--- src/rtl/rd_rsp_encode_pkg.sv ---
// Shared definitions for the SDRAM read-response encoder: command bytes and FSM state encoding.
package rd_rsp_encode_pkg;

  localparam logic [7:0] RD_CMD8       = 8'h55;
  localparam int         BURST_LEN_DEF = 4;

  typedef enum logic [2:0] {
    IDLE    = 3'd0,
    HDR     = 3'd1,
    POP     = 3'd2,
    LOAD    = 3'd3,
    SEND    = 3'd4,
    WAIT_TX = 3'd5
  } rsp_state_e;

endpackage

--- src/rtl/rd_rsp_encode.sv ---
// Read-response encoder: pops one SDRAM read burst from rfifo and streams it byte-wise to UART_TX.
// Optional feature macro RSP_HEADER_EN prefixes each response with the RD_CMD8 header byte.
module rd_rsp_encode
  import rd_rsp_encode_pkg::*;
#(
  parameter int D_WIDTH   = 8,
  parameter int BURST_LEN = BURST_LEN_DEF,
  parameter int CNT_WIDTH = 3
) (
  input  logic               sys_clk,
  input  logic               sys_rst,
  input  logic               rd_done,
  input  logic               rfifo_empty,
  output logic               rfifo_rd_en,
  input  logic [D_WIDTH-1:0] rfifo_data,
  output logic               tx_start,
  output logic [D_WIDTH-1:0] tx_data,
  input  logic               tx_busy,
  output logic               rsp_busy
);

  localparam logic [CNT_WIDTH-1:0] LAST_CNT = CNT_WIDTH'(BURST_LEN - 1);

  rsp_state_e           state, state_nxt;
  logic [CNT_WIDTH-1:0] word_cnt;
  logic                 pend;
  logic                 first_wait;
  logic                 start_req;
  logic                 data_phase;

  assign start_req = rd_done | pend;
  assign rsp_busy  = (state != IDLE);

`ifdef RSP_HEADER_EN
  logic hdr_phase;
  assign data_phase = ~hdr_phase;
`else
  assign data_phase = 1'b1;
`endif

  always_comb begin
    state_nxt   = state;
    rfifo_rd_en = 1'b0;
    tx_start    = 1'b0;
    case (state)
      IDLE: begin
        if (start_req) begin
`ifdef RSP_HEADER_EN
          state_nxt = HDR;
`else
          state_nxt = POP;
`endif
        end
      end
      HDR:  state_nxt = SEND;
      POP: begin
        if (!rfifo_empty) begin
          rfifo_rd_en = 1'b1;
          state_nxt   = LOAD;
        end
      end
      LOAD: state_nxt = SEND;
      SEND: begin
        if (!tx_busy) begin
          tx_start  = 1'b1;
          state_nxt = WAIT_TX;
        end
      end
      WAIT_TX: begin
        // tx_busy only rises the cycle after tx_start, so the first cycle is skipped
        if (!first_wait && !tx_busy) begin
          if (data_phase && (word_cnt == LAST_CNT)) state_nxt = IDLE;
          else                                      state_nxt = POP;
        end
      end
      default: state_nxt = IDLE;
    endcase
    if (sys_rst) begin
      rfifo_rd_en = 1'b0;
      tx_start    = 1'b0;
    end
  end

  always_ff @(posedge sys_clk) begin
    if (sys_rst) begin
      state      <= IDLE;
      word_cnt   <= '0;
      pend       <= 1'b0;
      first_wait <= 1'b0;
      tx_data    <= '0;
`ifdef RSP_HEADER_EN
      hdr_phase  <= 1'b0;
`endif
    end else begin
      state      <= state_nxt;
      first_wait <= tx_start;
      // a request arriving in the very cycle a pending one is consumed stays queued
      if (state == IDLE) begin
        if (start_req) begin
          pend     <= rd_done & pend;
          word_cnt <= '0;
        end
      end else if (rd_done) begin
        pend <= 1'b1;
      end
      case (state)
`ifdef RSP_HEADER_EN
        HDR: begin
          tx_data   <= D_WIDTH'(RD_CMD8);
          hdr_phase <= 1'b1;
        end
`endif
        LOAD: tx_data <= rfifo_data;
        WAIT_TX: begin
          if (!first_wait && !tx_busy) begin
            if (data_phase) word_cnt <= word_cnt + 1'b1;
`ifdef RSP_HEADER_EN
            hdr_phase <= 1'b0;
`endif
          end
        end
        default: ;
      endcase
    end
  end

endmodule

--- config.mk ---
export PLATFORM = asap7
export DESIGN_NAME = rd_rsp_encode
export DESIGN_NICKNAME = d
export VERILOG_FILES = /design/src/rtl/rd_rsp_encode_pkg.sv /design/src/rtl/rd_rsp_encode.sv
export SDC_FILE = /design/constraint.sdc
export NUM_CORES = 1
export LEC_CHECK = 0
export BUFFER_PORTS_ARGS = -buffer_cell BUFx2_ASAP7_75t_R
export CORE_MARGIN = 2
export CORE_UTILIZATION = 40
export CORNER = TC
export DETAILED_ROUTE_END_ITERATION = 6
export PLACE_DENSITY = 0.68
export SLEW_MARGIN = 30
export SYNTH_ARGS = -nofsm -noshare
export SYNTH_HDL_FRONTEND = slang
export SYNTH_SLANG_ARGS = --single-unit
--- constraint.sdc ---
# times in ps, capacitances in fF
create_clock -name sys_clk -period 202 [get_ports sys_clk]
set_clock_uncertainty 15 [all_clocks]
set_input_delay 40.4 -clock sys_clk [delete_from_list [all_inputs] [get_ports sys_clk]]
set_output_delay 40.4 -clock sys_clk [all_outputs]
set_load 10 [all_outputs]
# ---- Yosys cells after proc, flatten, opt, wreduce, memory -nomap -nowiden
# Cells that the tools add are included.
dict set report totals {
  ff_bits 16
  in_bits 13
  output_inout_bits 11
  word_cells 46
}
dict set report op_classes {
  addsub 1
  n_eq_ne 10
  n_mux 19
  n_bitwise 2
  reduce_logical 9
}
# op count
set ops {}
lappend ops {{2-to-1 mux 3 bit} 8}
lappend ops {{one-hot mux 3 bit (5 select lines)} 1}
lappend ops {{== test 3 x 2 -> 1 bit (second input constant)} 3}
lappend ops {{2-to-1 mux 1 bit} 9}
lappend ops {{inequality test 2 bit (second input constant)} 4}
lappend ops {{== test 3 bit (second input constant)} 2}
lappend ops {{AND reduction 4 bit} 1}
lappend ops {{adder 3 x 1 -> 3 bit (second input constant)} 1}
lappend ops {{== test 3 x 1 -> 1 bit (second input constant)} 1}
lappend ops {{zero test 3 bit} 1}
lappend ops {{nonzero test 3 bit} 1}
lappend ops {{zero test 1 bit} 2}
lappend ops {{2-to-1 mux 2 bit} 1}
lappend ops {{AND reduction 2 bit} 1}
lappend ops {{nonzero test 2 bit} 1}
lappend ops {{OR reduction 2 bit} 1}
lappend ops {{AND 1 bit} 1}
lappend ops {{logical AND 1 bit} 1}
lappend ops {{OR 1 bit} 1}

# ---- Logic depth before layout (Yosys ltp)
# Gate-level depths: netlist of the first run.
dict set report logic_depth {
  ltp_word 5
  ltp_mapped 6
}

# ---- Least setup slack after synthesis of the first run
# No wires, ideal clock.
dict set report synth_timing {
  path_type {register to output}
  start {register state[2]}
  end {output port rfifo_rd_en}
  arrival_time_ps 195.2
  t_required_ps 146.6
  path_slack_ps -48.6
  path_stages_with_launch 5
  path_buffers 0
  path_cell_list {DFFHQNx1 NAND2x1 OR3x1 OR2x2 INVx1}
}
dict set report synth_via {
  elab_chain_cells 3
}
# element line_no
set synth_lines {}
lappend synth_lines {{from (decl)} rd_rsp_encode.sv:24} ;# rsp_state_e state, state_nxt;
lappend synth_lines {{from (signal assigned)} rd_rsp_encode.sv:95} ;# state <= state_nxt;
lappend synth_lines {{== test 3 x 2 -> 1 bit} rd_rsp_encode.sv:45} ;# case (state)
lappend synth_lines {{2-to-1 mux 1 bit} rd_rsp_encode.sv:45}
lappend synth_lines {{2-to-1 mux 1 bit} rd_rsp_encode.sv:78} ;# if (sys_rst) begin
lappend synth_lines {{to (decl)} rd_rsp_encode.sv:14} ;# output logic rfifo_rd_en,
# No other way between the ends.

# ---- Worst setup path in the final report of the first run
# Ends and elaborated chain as after synthesis.

==> results.yml, run 1 <==
synth:
  synth_top_area_frac: 0.408
  ys_seq_area_frac: 0.408
  synth_common_cells: "16 x DFFHQNx1, 15 x INVx1, 13 x NAND2x1"
  synth-simple-area-share: 0.273
  yosysUniqueCellTypes: 25
  synth_fa_ha_area_frac: 0.0115
  synth_area_leader_cell: "DFFHQNx1"
  mappedNetlistArea_um2: 11.4
  ys.flop_type: "DFFHQNx1"
  async_reset_ff_frac: 0
  synthXorXnorAreaFrac: 0
  synth_comb_area_leader: "simple AND/OR/NAND/NOR gates"
  syn_nets: 103
  netlist_instances: 90
  yosys_warnings: 1
  synth-seq-cells: 16
  synth_most_common_cell: "DFFHQNx1"
  synth_area_leaders: "DFFHQNx1 41%, NAND2x1 9.9%, OA211x2 8.2%"
  syn_area_per_cell_um2: 0.127
  synth_compound_area_frac: 0.183
timing:
  max_freq_mhz: 3810
  fin_ws_ps: -60.3
  worst_pin_slew_ps: 43.1
  rsz0062_at_grt: "yes"
  slew_violations: 0
  post-route-period-util: 1.30
  setup_viol: 18
  max_slew_margin: 0.865
  hold_viol: 0
  fin_crit_ps: 262
floorplanning:
  die_y_um: 9.35
  pin_count: 24
  start_util: 0.422
  die_width_um: 9.35
  core_area_um2: 27.1
  dieArea_um2: 87.4
  num_rows: 19
global_route:
  track_usage: 0.0380
  grt_pass1_wl_um: 434
  grt_pass1_vias: 902
  grt_use_m4: 0.0157
  use_m2: 0.0857
  grt-busiest-layer: "M2"
  overflow: 0
  grtUsagem3: 0.0696
  grt_max_degree: 15
finish:
  multi_input_area_um2: 6.01
  ff_latch_area_um2: 4.67
  drive_gt1_frac: 0.616
  antenna_cells: 0
  nets: 166
  area_growth_pct: 69.2
  fillCellCount: 124
setup_path:
  reg2reg_depth: 7
  startpoint_type: "register"
  slowest_delay_ps: 61
  critPathMaxFanout: 2
  cp_top_family: "simple AND/OR/NAND/NOR gates"
  crit_buf_inv: 2
  reg2reg_to: "tx_data[5]"
  endpoint_kind: "output port"
  worst-path-stages: 5
  r2r_slack_ps: -42
  crit_arrival_ps: 207
  cp_slowest_cell: "DFFHQNx1"
  rr_startpoint: "state[2]"
  crit_chain: "NAND2x1 -> OR3x1 -> OR2x2 -> INVx3 -> BUFx6f"
  critPathKind: "reg2out"
  cp.required_ps: 147
drt:
  vias: 1013
  drt_iter0_drc: 17
  drc: 0
  ant_nets: 0
  wirelength_um: 286
  wl_per_cell_um: 1.51
  via_per_inst: 5.36
  firstDrtPassIters: 2
placed_design:
  gp_congestion: 0.470
  port_buffers: 23
  pre_cts_ws_ps: -22.8
  hpwl_um: 181
clocking:
  clk_pin_slew_worst_paths_ps: 27
  clk_path_buf_depth: 2
  cts_made_buffers: 3
  h-tree-depth: 1
  cts_tree: "built"
  clock-sinks: 16
  clock_tree.root_cell: "BUFx2"
  clk_latency_ps: 43
  cts_hold_buf: 0
worst_hold_path:
  whs_endpoint: "tx_data[0]"
  min_path_cells: 2
  hold_path.startpoint: "rfifo_data[0]"
  hold_class: "in2reg"
power:
  p_switching_mw: 0.0772
  power_density_mw_per_mm2: 12700
  internal_power_mw: 0.168
  sw_frac_of_total: 0.315
  seqPwrFrac: 0.424
  power.share.clock: 0.178
  finalPower_mw: 0.245
  p_leak_nw: 23.4
  ir_drop_mv: 5.32
  pwr-share-comb: 0.398
run:
  drv_cap: 0
outcome:
  outcome: "finished, violations left"
  violations: "setup timing"
==> cell usage in the layout (no fill, tap or decap), types with 3 or more instances in the layout <==
| cell | count |
|---|---|
| BUFx2 | 16 |
| OR3x1 | 5 |
| AND2x2 | 3 |
| DFFHQNx1 | 16 |
| BUFx6f | 17 |
| INVx3 | 3 |
| NAND2x1 | 11 |
| AND5x2 | 3 |
| BUFx3 | 30 |
| OR2x2 | 3 |
| OA211x2 | 8 |
| INVx1 | 12 |
| OAI21x1 | 3 |
==> registers in the layout, indices dropped and copies added, names as in the netlist <==
signal,count
tx_data,8
pend,1
first_wait,1
state,3
word_cnt,3
==> kinds of logic (layout without fill, tap and decap cells) <==
kind of cell    after synthesis  count (layout)
simple gates                 34              34
buf+inv                      21              82
fa+ha+maj                     1               1
flops                        16              16
compound gates               18              18
==> final cells by class <==
cell class / instances / share of cell area
Clock buffer: 3 / 0.0113
Inverter: 17 / 0.0482
Multi-Input combinational cell: 53 / 0.310
Sequential cell: 16 / 0.241
Tap cell: 38 / 0.0572
Timing Repair Buffer: 62 / 0.332
==> through the flow <==
step / hold WS [ps] / std cells / TNS, ps / area, µm² / util
finish: 10.4 / 189 / -627 / 19.4 / 0.713
detailed placement: 53.5 / 163 / -263 / 15.2 / 0.559
floorplan: 20.1 / 90 / -183 / 11.5 / -
global route: 7.47 / 189 / -736 / 19.4 / 0.713
global placement: 53.8 / 163 / -239 / 15.2 / 0.559
CTS: 10.2 / 180 / -514 / 17.6 / 0.647
==> layer usage <==
metal | vias to the layer above | wire length (µm)
M1 | 424 | -
M2 | 531 | 116
M3 | 46 | 136
M4 | 12 | 23
M5 | 0 | 9
M6 | 0 | 0
M7 | - | 0
==> power groups by stage <==
stage / clock (mW) / sequential [mW] / combinational (mW)
3_5_place_dp: 0 / 0.108 / 0.0675
3_3_place_gp: 0 / 0.108 / 0.0670
5_1_grt: 0.0474 / 0.104 / 0.101
4_1_cts: 0.0440 / 0.104 / 0.0874
6_report: 0.0436 / 0.104 / 0.0976
2_1_floorplan: 0 / 0.110 / 0.0448
==> how the worst max path moves through the flow <==
stage,from,slack [ps],endpoint
after floorplan,state[2],-28,tx_data[4]
after global placement,state[2],-21,rfifo_rd_en
after detailed placement,state[2],-23,rfifo_rd_en
after CTS,state[2],-60,rfifo_rd_en
after global routing,state[2],-68,rfifo_rd_en
final,state[2],-60,rfifo_rd_en
==> timing repair <==
action,4_1_cts,5_1_grt
pin swaps,9,12
endpoints found under the setup margin,23,25
setup buffers,13,10
cloned,1,0
gates resized for setup,31,22
Power figures use the tool's default switching activity.
==> run 2, diff against run 1 <==
--- a/config.mk
+++ b/config.mk
@@ -10,7 +10,7 @@
 export CORE_UTILIZATION = 40
 export CORNER = TC
 export DETAILED_ROUTE_END_ITERATION = 6
-export PLACE_DENSITY = 0.68
+export PLACE_DENSITY = 0.67
 export SLEW_MARGIN = 30
 export SYNTH_ARGS = -nofsm -noshare
 export SYNTH_HDL_FRONTEND = slang
==> run 2 against run 1 <==
Against the previous run:
- global-route usage barely moved
- fmax fell by 1.1%
- sequential cell count did not move
- combinational power rose by 8%
- worst setup slack got worse by 2.9 ps
- sequential share of layout area fell by 0.054 points
- sequential power barely moved
- non-clock buffer count fell by 1
- cell area rose by 0.23%
- the flow still finishes with violations (setup timing)
- total power rose by 7.2%
- worst hold slack got worse by 3.5 ps
==> results.yml, run 2 (synthesis results as in run 1) <==
floorplanning:
  dieArea_um2: 87.4
  start_util: 0.422
  core_area_um2: 27.1
  die_width_um: 9.35
  die_y_um: 9.35
  pin_count: 24
  num_rows: 19
timing:
  setup_viol: 18
  fin_crit_ps: 265
  hold_viol: 0
  worst_pin_slew_ps: 43.7
  rsz0062_at_grt: "yes"
  slew_violations: 0
  post-route-period-util: 1.31
  max_freq_mhz: 3770
  max_slew_margin: 0.863
  fin_ws_ps: -63.2
  finalHoldWorstSlack_ps: 6.92
drt:
  drt_iter0_drc: 16
  wl_per_cell_um: 1.44
  via_per_inst: 5.22
  ant_nets: 0
  wirelength_um: 273
  vias: 986
  firstDrtPassIters: 2
  drc: 0
finish:
  reg_top3: "tx_data (8), state (3), word_cnt (3)"
  top_register: "tx_data"
  final_common_cell: "BUFx3"
  antenna_cells: 0
  area_growth_pct: 69.6
  most-common-layout-cells: "28 x BUFx3, 20 x BUFx6f, 16 x DFFHQNx1"
  instances_no_fill: 189
  largest_register_ffs: 8
  drive_gt1_frac: 0.603
  nets: 165
clocking:
  cts_tree: "built"
  cts_made_buffers: 3
  cts_hold_buf: 0
  h-tree-depth: 1
  clk_pin_slew_worst_paths_ps: 28
  clk_latency_ps: 44
  clk_path_buf_depth: 2
  clock_tree.root_cell: "BUFx2"
  clock-sinks: 16
setup_path:
  r2r_slack_ps: -40
  endpoint_kind: "output port"
  crit_chain: "NAND2x1 -> OR3x1 -> OR2x2 -> INVx3 -> BUFx6f"
  startpoint_type: "register"
  cp_slowest_cell: "DFFHQNx1"
  critPathKind: "reg2out"
  reg2reg_to: "word_cnt[1]"
  reg2reg_depth: 6
  slowest_delay_ps: 61
  critPathMaxFanout: 2
  cp.required_ps: 147
  crit_arrival_ps: 210
  rr_startpoint: "state[2]"
power:
  power_density_mw_per_mm2: 13500
  p_leak_nw: 23.4
  sw_frac_of_total: 0.304
  power.share.clock: 0.205
  pwr-share-comb: 0.401
  ir_drop_mv: 7.76
  p_switching_mw: 0.0799
  seqPwrFrac: 0.394
  internal_power_mw: 0.183
placed_design:
  hpwl_um: 183
  gp_congestion: 0.468
  port_buffers: 23
  dp_cells: 163
worst_hold_path:
  hold_class: "in2reg"
  min_path_cells: 3
  whs_endpoint: "state[0]"
  hold_path.startpoint: "sys_rst"
run:
  drv_cap: 0
global_route:
  grt_pass1_vias: 945
  track_usage: 0.0377
  overflow: 0
  grt_max_degree: 17
  grt_pass1_wl_um: 430
outcome:
  outcome: "finished, violations left"
  violations: "setup timing"
-- run 2: changes by cell type in the layout (fill, tap and decap cells not counted) --
cell / previous run / this run
BUFx2: 16 / 15
NAND2x2: 2 / 1
AND3x2: 1 / 0
INVx4: 1 / 2
BUFx3: 30 / 28
NAND2x1: 11 / 12
AND3x4: 0 / 1
INVx5: 1 / 0
AND5x1: 0 / 1
AND5x2: 3 / 2
BUFx6f: 17 / 20
-- run 2: per-layer routing --
layer	track usage	wire, µm	up-vias
M2	0.0806	109	511
M3	0.0710	134	37
M1	-	-	423
M5	0.0131	9	0
M6	0	0	0
M7	0	0	-
M4	0.0190	19	15
-- run 2: worst max-delay path by stage --
| stage | startpoint | to | slack [ps] | depth (start not counted) |
|---|---|---|---|---|
| finish | state[2] | rfifo_rd_en | -63 | 5 |
| global route | state[2] | rfifo_rd_en | -71 | 5 |
| CTS | state[2] | rfifo_rd_en | -63 | 5 |
| detailed placement | state[2] | rfifo_rd_en | -24 | 5 |
| global placement | state[2] | rfifo_rd_en | -21 | 5 |
| floorplan | state[2] | tx_data[4] | -28 | 6 |
-- run 2: final cells by class --
type | instances | area [µm²]
tap | 38 | 1.11
sequential | 16 | 4.67
inverter | 17 | 0.919
timing repair buffer | 61 | 6.50
multi-input combinational | 53 | 5.88
clock buffer | 4 | 0.335
fill | 139 | 7.74
-- run 2: through the flow --
stage | cell area (µm²) | total power [mW] | setup TNS, ps | utilization | setup WS (ps)
detailed placement | 15.2 | 0.177 | -274 | 0.559 | -24.5
global route | 19.4 | 0.270 | -733 | 0.715 | -70.9
finish | 19.4 | 0.263 | -611 | 0.715 | -63.2
CTS | 18.2 | 0.252 | -539 | 0.669 | -63.3
floorplan | 11.5 | 0.154 | -183 | - | -27.6
global placement | 15.2 | 0.176 | -233 | 0.559 | -20.9
-- run 2: power by group through the flow --
stage | Combinational [mW] | Sequential [mW] | Clock (mW)
detailed placement | 0.0688 | 0.108 | 0
global placement | 0.0682 | 0.108 | 0
CTS | 0.0936 | 0.103 | 0.0550
global route | 0.108 | 0.104 | 0.0577
finish | 0.105 | 0.103 | 0.0539
floorplan | 0.0448 | 0.110 | 0
-- run 2: critical path: cells and delay by family (launching register included) --
| kind | cells | cell delay, ps |
|---|---|---|
| DFF | 1 | 61 |
| buffers and inverters | 2 | 28 |
| and+or+nand+nor | 3 | 75 |
-- run 2: what timing repair did --
action	4_1_cts	5_1_grt
endpoints found under the hold margin	0	0
resized for setup	34	24
pin swaps	9	7
setup buffers	16	9
endpoints found under the setup margin	24	26
==> run 3, diff against run 2 <==
==> constraint.sdc (replaced) <==
# times in ps, capacitances in fF
create_clock -name sys_clk -period 202 [get_ports sys_clk]
set_clock_uncertainty 15 [all_clocks]
set_input_delay 20.2 -clock sys_clk [delete_from_list [all_inputs] [get_ports sys_clk]]
set_output_delay 20.2 -clock sys_clk [all_outputs]
set_load 10 [all_outputs]
==> run 3 against run 2 <==
Against the previous run:
- the run still ends with setup timing unresolved
- via count decreased by 0.51%
- sequential share of layout area up 1.8 points
- total power shrank 3.5%
- first-iteration DRC count is 13% higher
- critical endpoint unchanged
- final cell count fell by 2.6%
==> results.yml, run 3 (synthesis results as in run 1) <==
clocking:
  clock-sinks: 16
  clk_pin_slew_worst_paths_ps: 31
  cts_tree: "built"
  clk_latency_ps: 45
  clk_path_buf_depth: 2
  clock_tree.root_cell: "BUFx2"
  cts_made_buffers: 3
  h-tree-depth: 1
timing:
  max_freq_mhz: 3880
  fin_ws_ps: -55.7
  worst_pin_slew_ps: 50.9
  max_slew_margin: 0.841
  rsz0062_at_grt: "yes"
  hold_viol: 0
  fin_crit_ps: 258
  setup_viol: 18
  slew_violations: 0
  finalHoldWorstSlack_ps: 3.16
  post-route-period-util: 1.28
placed_design:
  pre_cts_ws_ps: -20.0
  gp_congestion: 0.484
  hpwl_um: 181
  port_buffers: 23
floorplanning:
  num_rows: 19
  die_y_um: 9.35
  start_util: 0.422
  core_area_um2: 27.1
  die_width_um: 9.35
  dieArea_um2: 87.4
  pin_count: 24
global_route:
  grt_pass1_wl_um: 441
  grt_max_degree: 17
  track_usage: 0.0383
  grt_pass1_vias: 934
  overflow: 0
setup_path:
  startpoint_type: "register"
  r2r_slack_ps: -26
  reg2reg_depth: 7
  critPathKind: "reg2out"
  endpoint_kind: "output port"
  reg2reg_to: "state[1]"
  cp.required_ps: 167
  critPathMaxFanout: 3
  rr_startpoint: "state[2]"
  crit_arrival_ps: 223
drt:
  wirelength_um: 281
  drc: 0
  drt_iter0_drc: 18
  vias: 981
  ant_nets: 0
  via_per_inst: 5.33
  wl_per_cell_um: 1.53
  firstDrtPassIters: 2
finish:
  reg_top3: "tx_data (8), state (3), word_cnt (3)"
  most-common-layout-cells: "34 x BUFx2, 17 x BUFx3, 16 x DFFHQNx1"
  antenna_cells: 0
  drive_gt1_frac: 0.589
  final_common_cell: "BUFx2"
  nets: 160
  area_growth_pct: 57.8
  fillCellCount: 135
  top_register: "tx_data"
  largest_register_ffs: 8
power:
  power_density_mw_per_mm2: 14000
  p_leak_nw: 19.0
  ir_drop_mv: 7.25
worst_hold_path:
  hold_class: "in2reg"
  whs_endpoint: "word_cnt[0]"
  hold_path.startpoint: "sys_rst"
  min_path_cells: 4
outcome:
  violations: "setup timing"
  outcome: "finished, violations left"
run:
  drv_cap: 0
run 3: changes by cell type in the layout (fill, tap and decap cells not counted), sizes merged:
cell / change
BUF: -5
run 3: cell type report:
| cell class | instances | area, µm² | share of cell area |
|---|---|---|---|
| multi-input combinational | 53 | 5.88 | 0.325 |
| sequential | 16 | 4.67 | 0.258 |
| clock buffer | 4 | 0.335 | 0.0186 |
| tap | 38 | 1.11 | 0.0613 |
| timing repair buffer | 56 | 5.15 | 0.285 |
| inverter | 17 | 0.933 | 0.0517 |
run 3: how the worst max path moves through the flow:
| stage | start | end | slack, ps | cells past startpoint |
|---|---|---|---|---|
| global route | state[0] | rfifo_rd_en | -65 | 5 |
| global placement | state[2] | word_cnt[0] | -19 | 5 |
| CTS | state[0] | rfifo_rd_en | -49 | 5 |
| finish | state[0] | rfifo_rd_en | -56 | 5 |
| floorplan | state[2] | tx_data[4] | -28 | 6 |
| detailed placement | state[2] | rfifo_rd_en | -20 | 5 |
run 3: routing by layer:
metal  GRT usage  vias up  wire [µm]
M6             0        0          0
M4        0.0190       12         24
M7             0        -          0
M5        0.0122        0          8
M2        0.0848      509        121
M3        0.0707       47        126
M1             -      413          -
run 3: where the power goes:
part	switching [mW]	internal, mW	total [mW]	leakage, nW
clock network	0.0320	0.0244	0.0563	0.341
logic	0.0451	0.0484	0.0935	15.2
registers	0.00295	0.101	0.104	3.53
total	0.0800	0.173	0.253	19.0
run 3: worst max-delay path, cell delays in order (launching register included):
cell and delay, ps:
DFFHQNx1 67, NAND2x1 17, OR3x1 35, OR2x2 29, INVx4 9, BUFx12f 18
run 3: stage by stage:
| step | std cells | instance area, µm² | power [mW] | TNS (ps) | utilization |
|---|---|---|---|---|---|
| after floorplan | 90 | 11.5 | 0.154 | -150 | - |
| after global placement | 159 | 14.8 | 0.172 | -161 | 0.547 |
| after detailed placement | 159 | 14.8 | 0.173 | -174 | 0.547 |
| after CTS | 180 | 17.6 | 0.249 | -355 | 0.650 |
| after global routing | 184 | 18.1 | 0.261 | -509 | 0.665 |
| final | 184 | 18.1 | 0.253 | -403 | 0.665 |
run 3: what timing repair did:
action                     in CTS  in global routing
hold endpoints to repair       12                  0
setup buffers                   6                  3
pin swaps                      10                  3
gates resized for setup        21                  3
hold buffers                   11                  0
setup endpoints to repair      16                 19
cloned                          0                  1
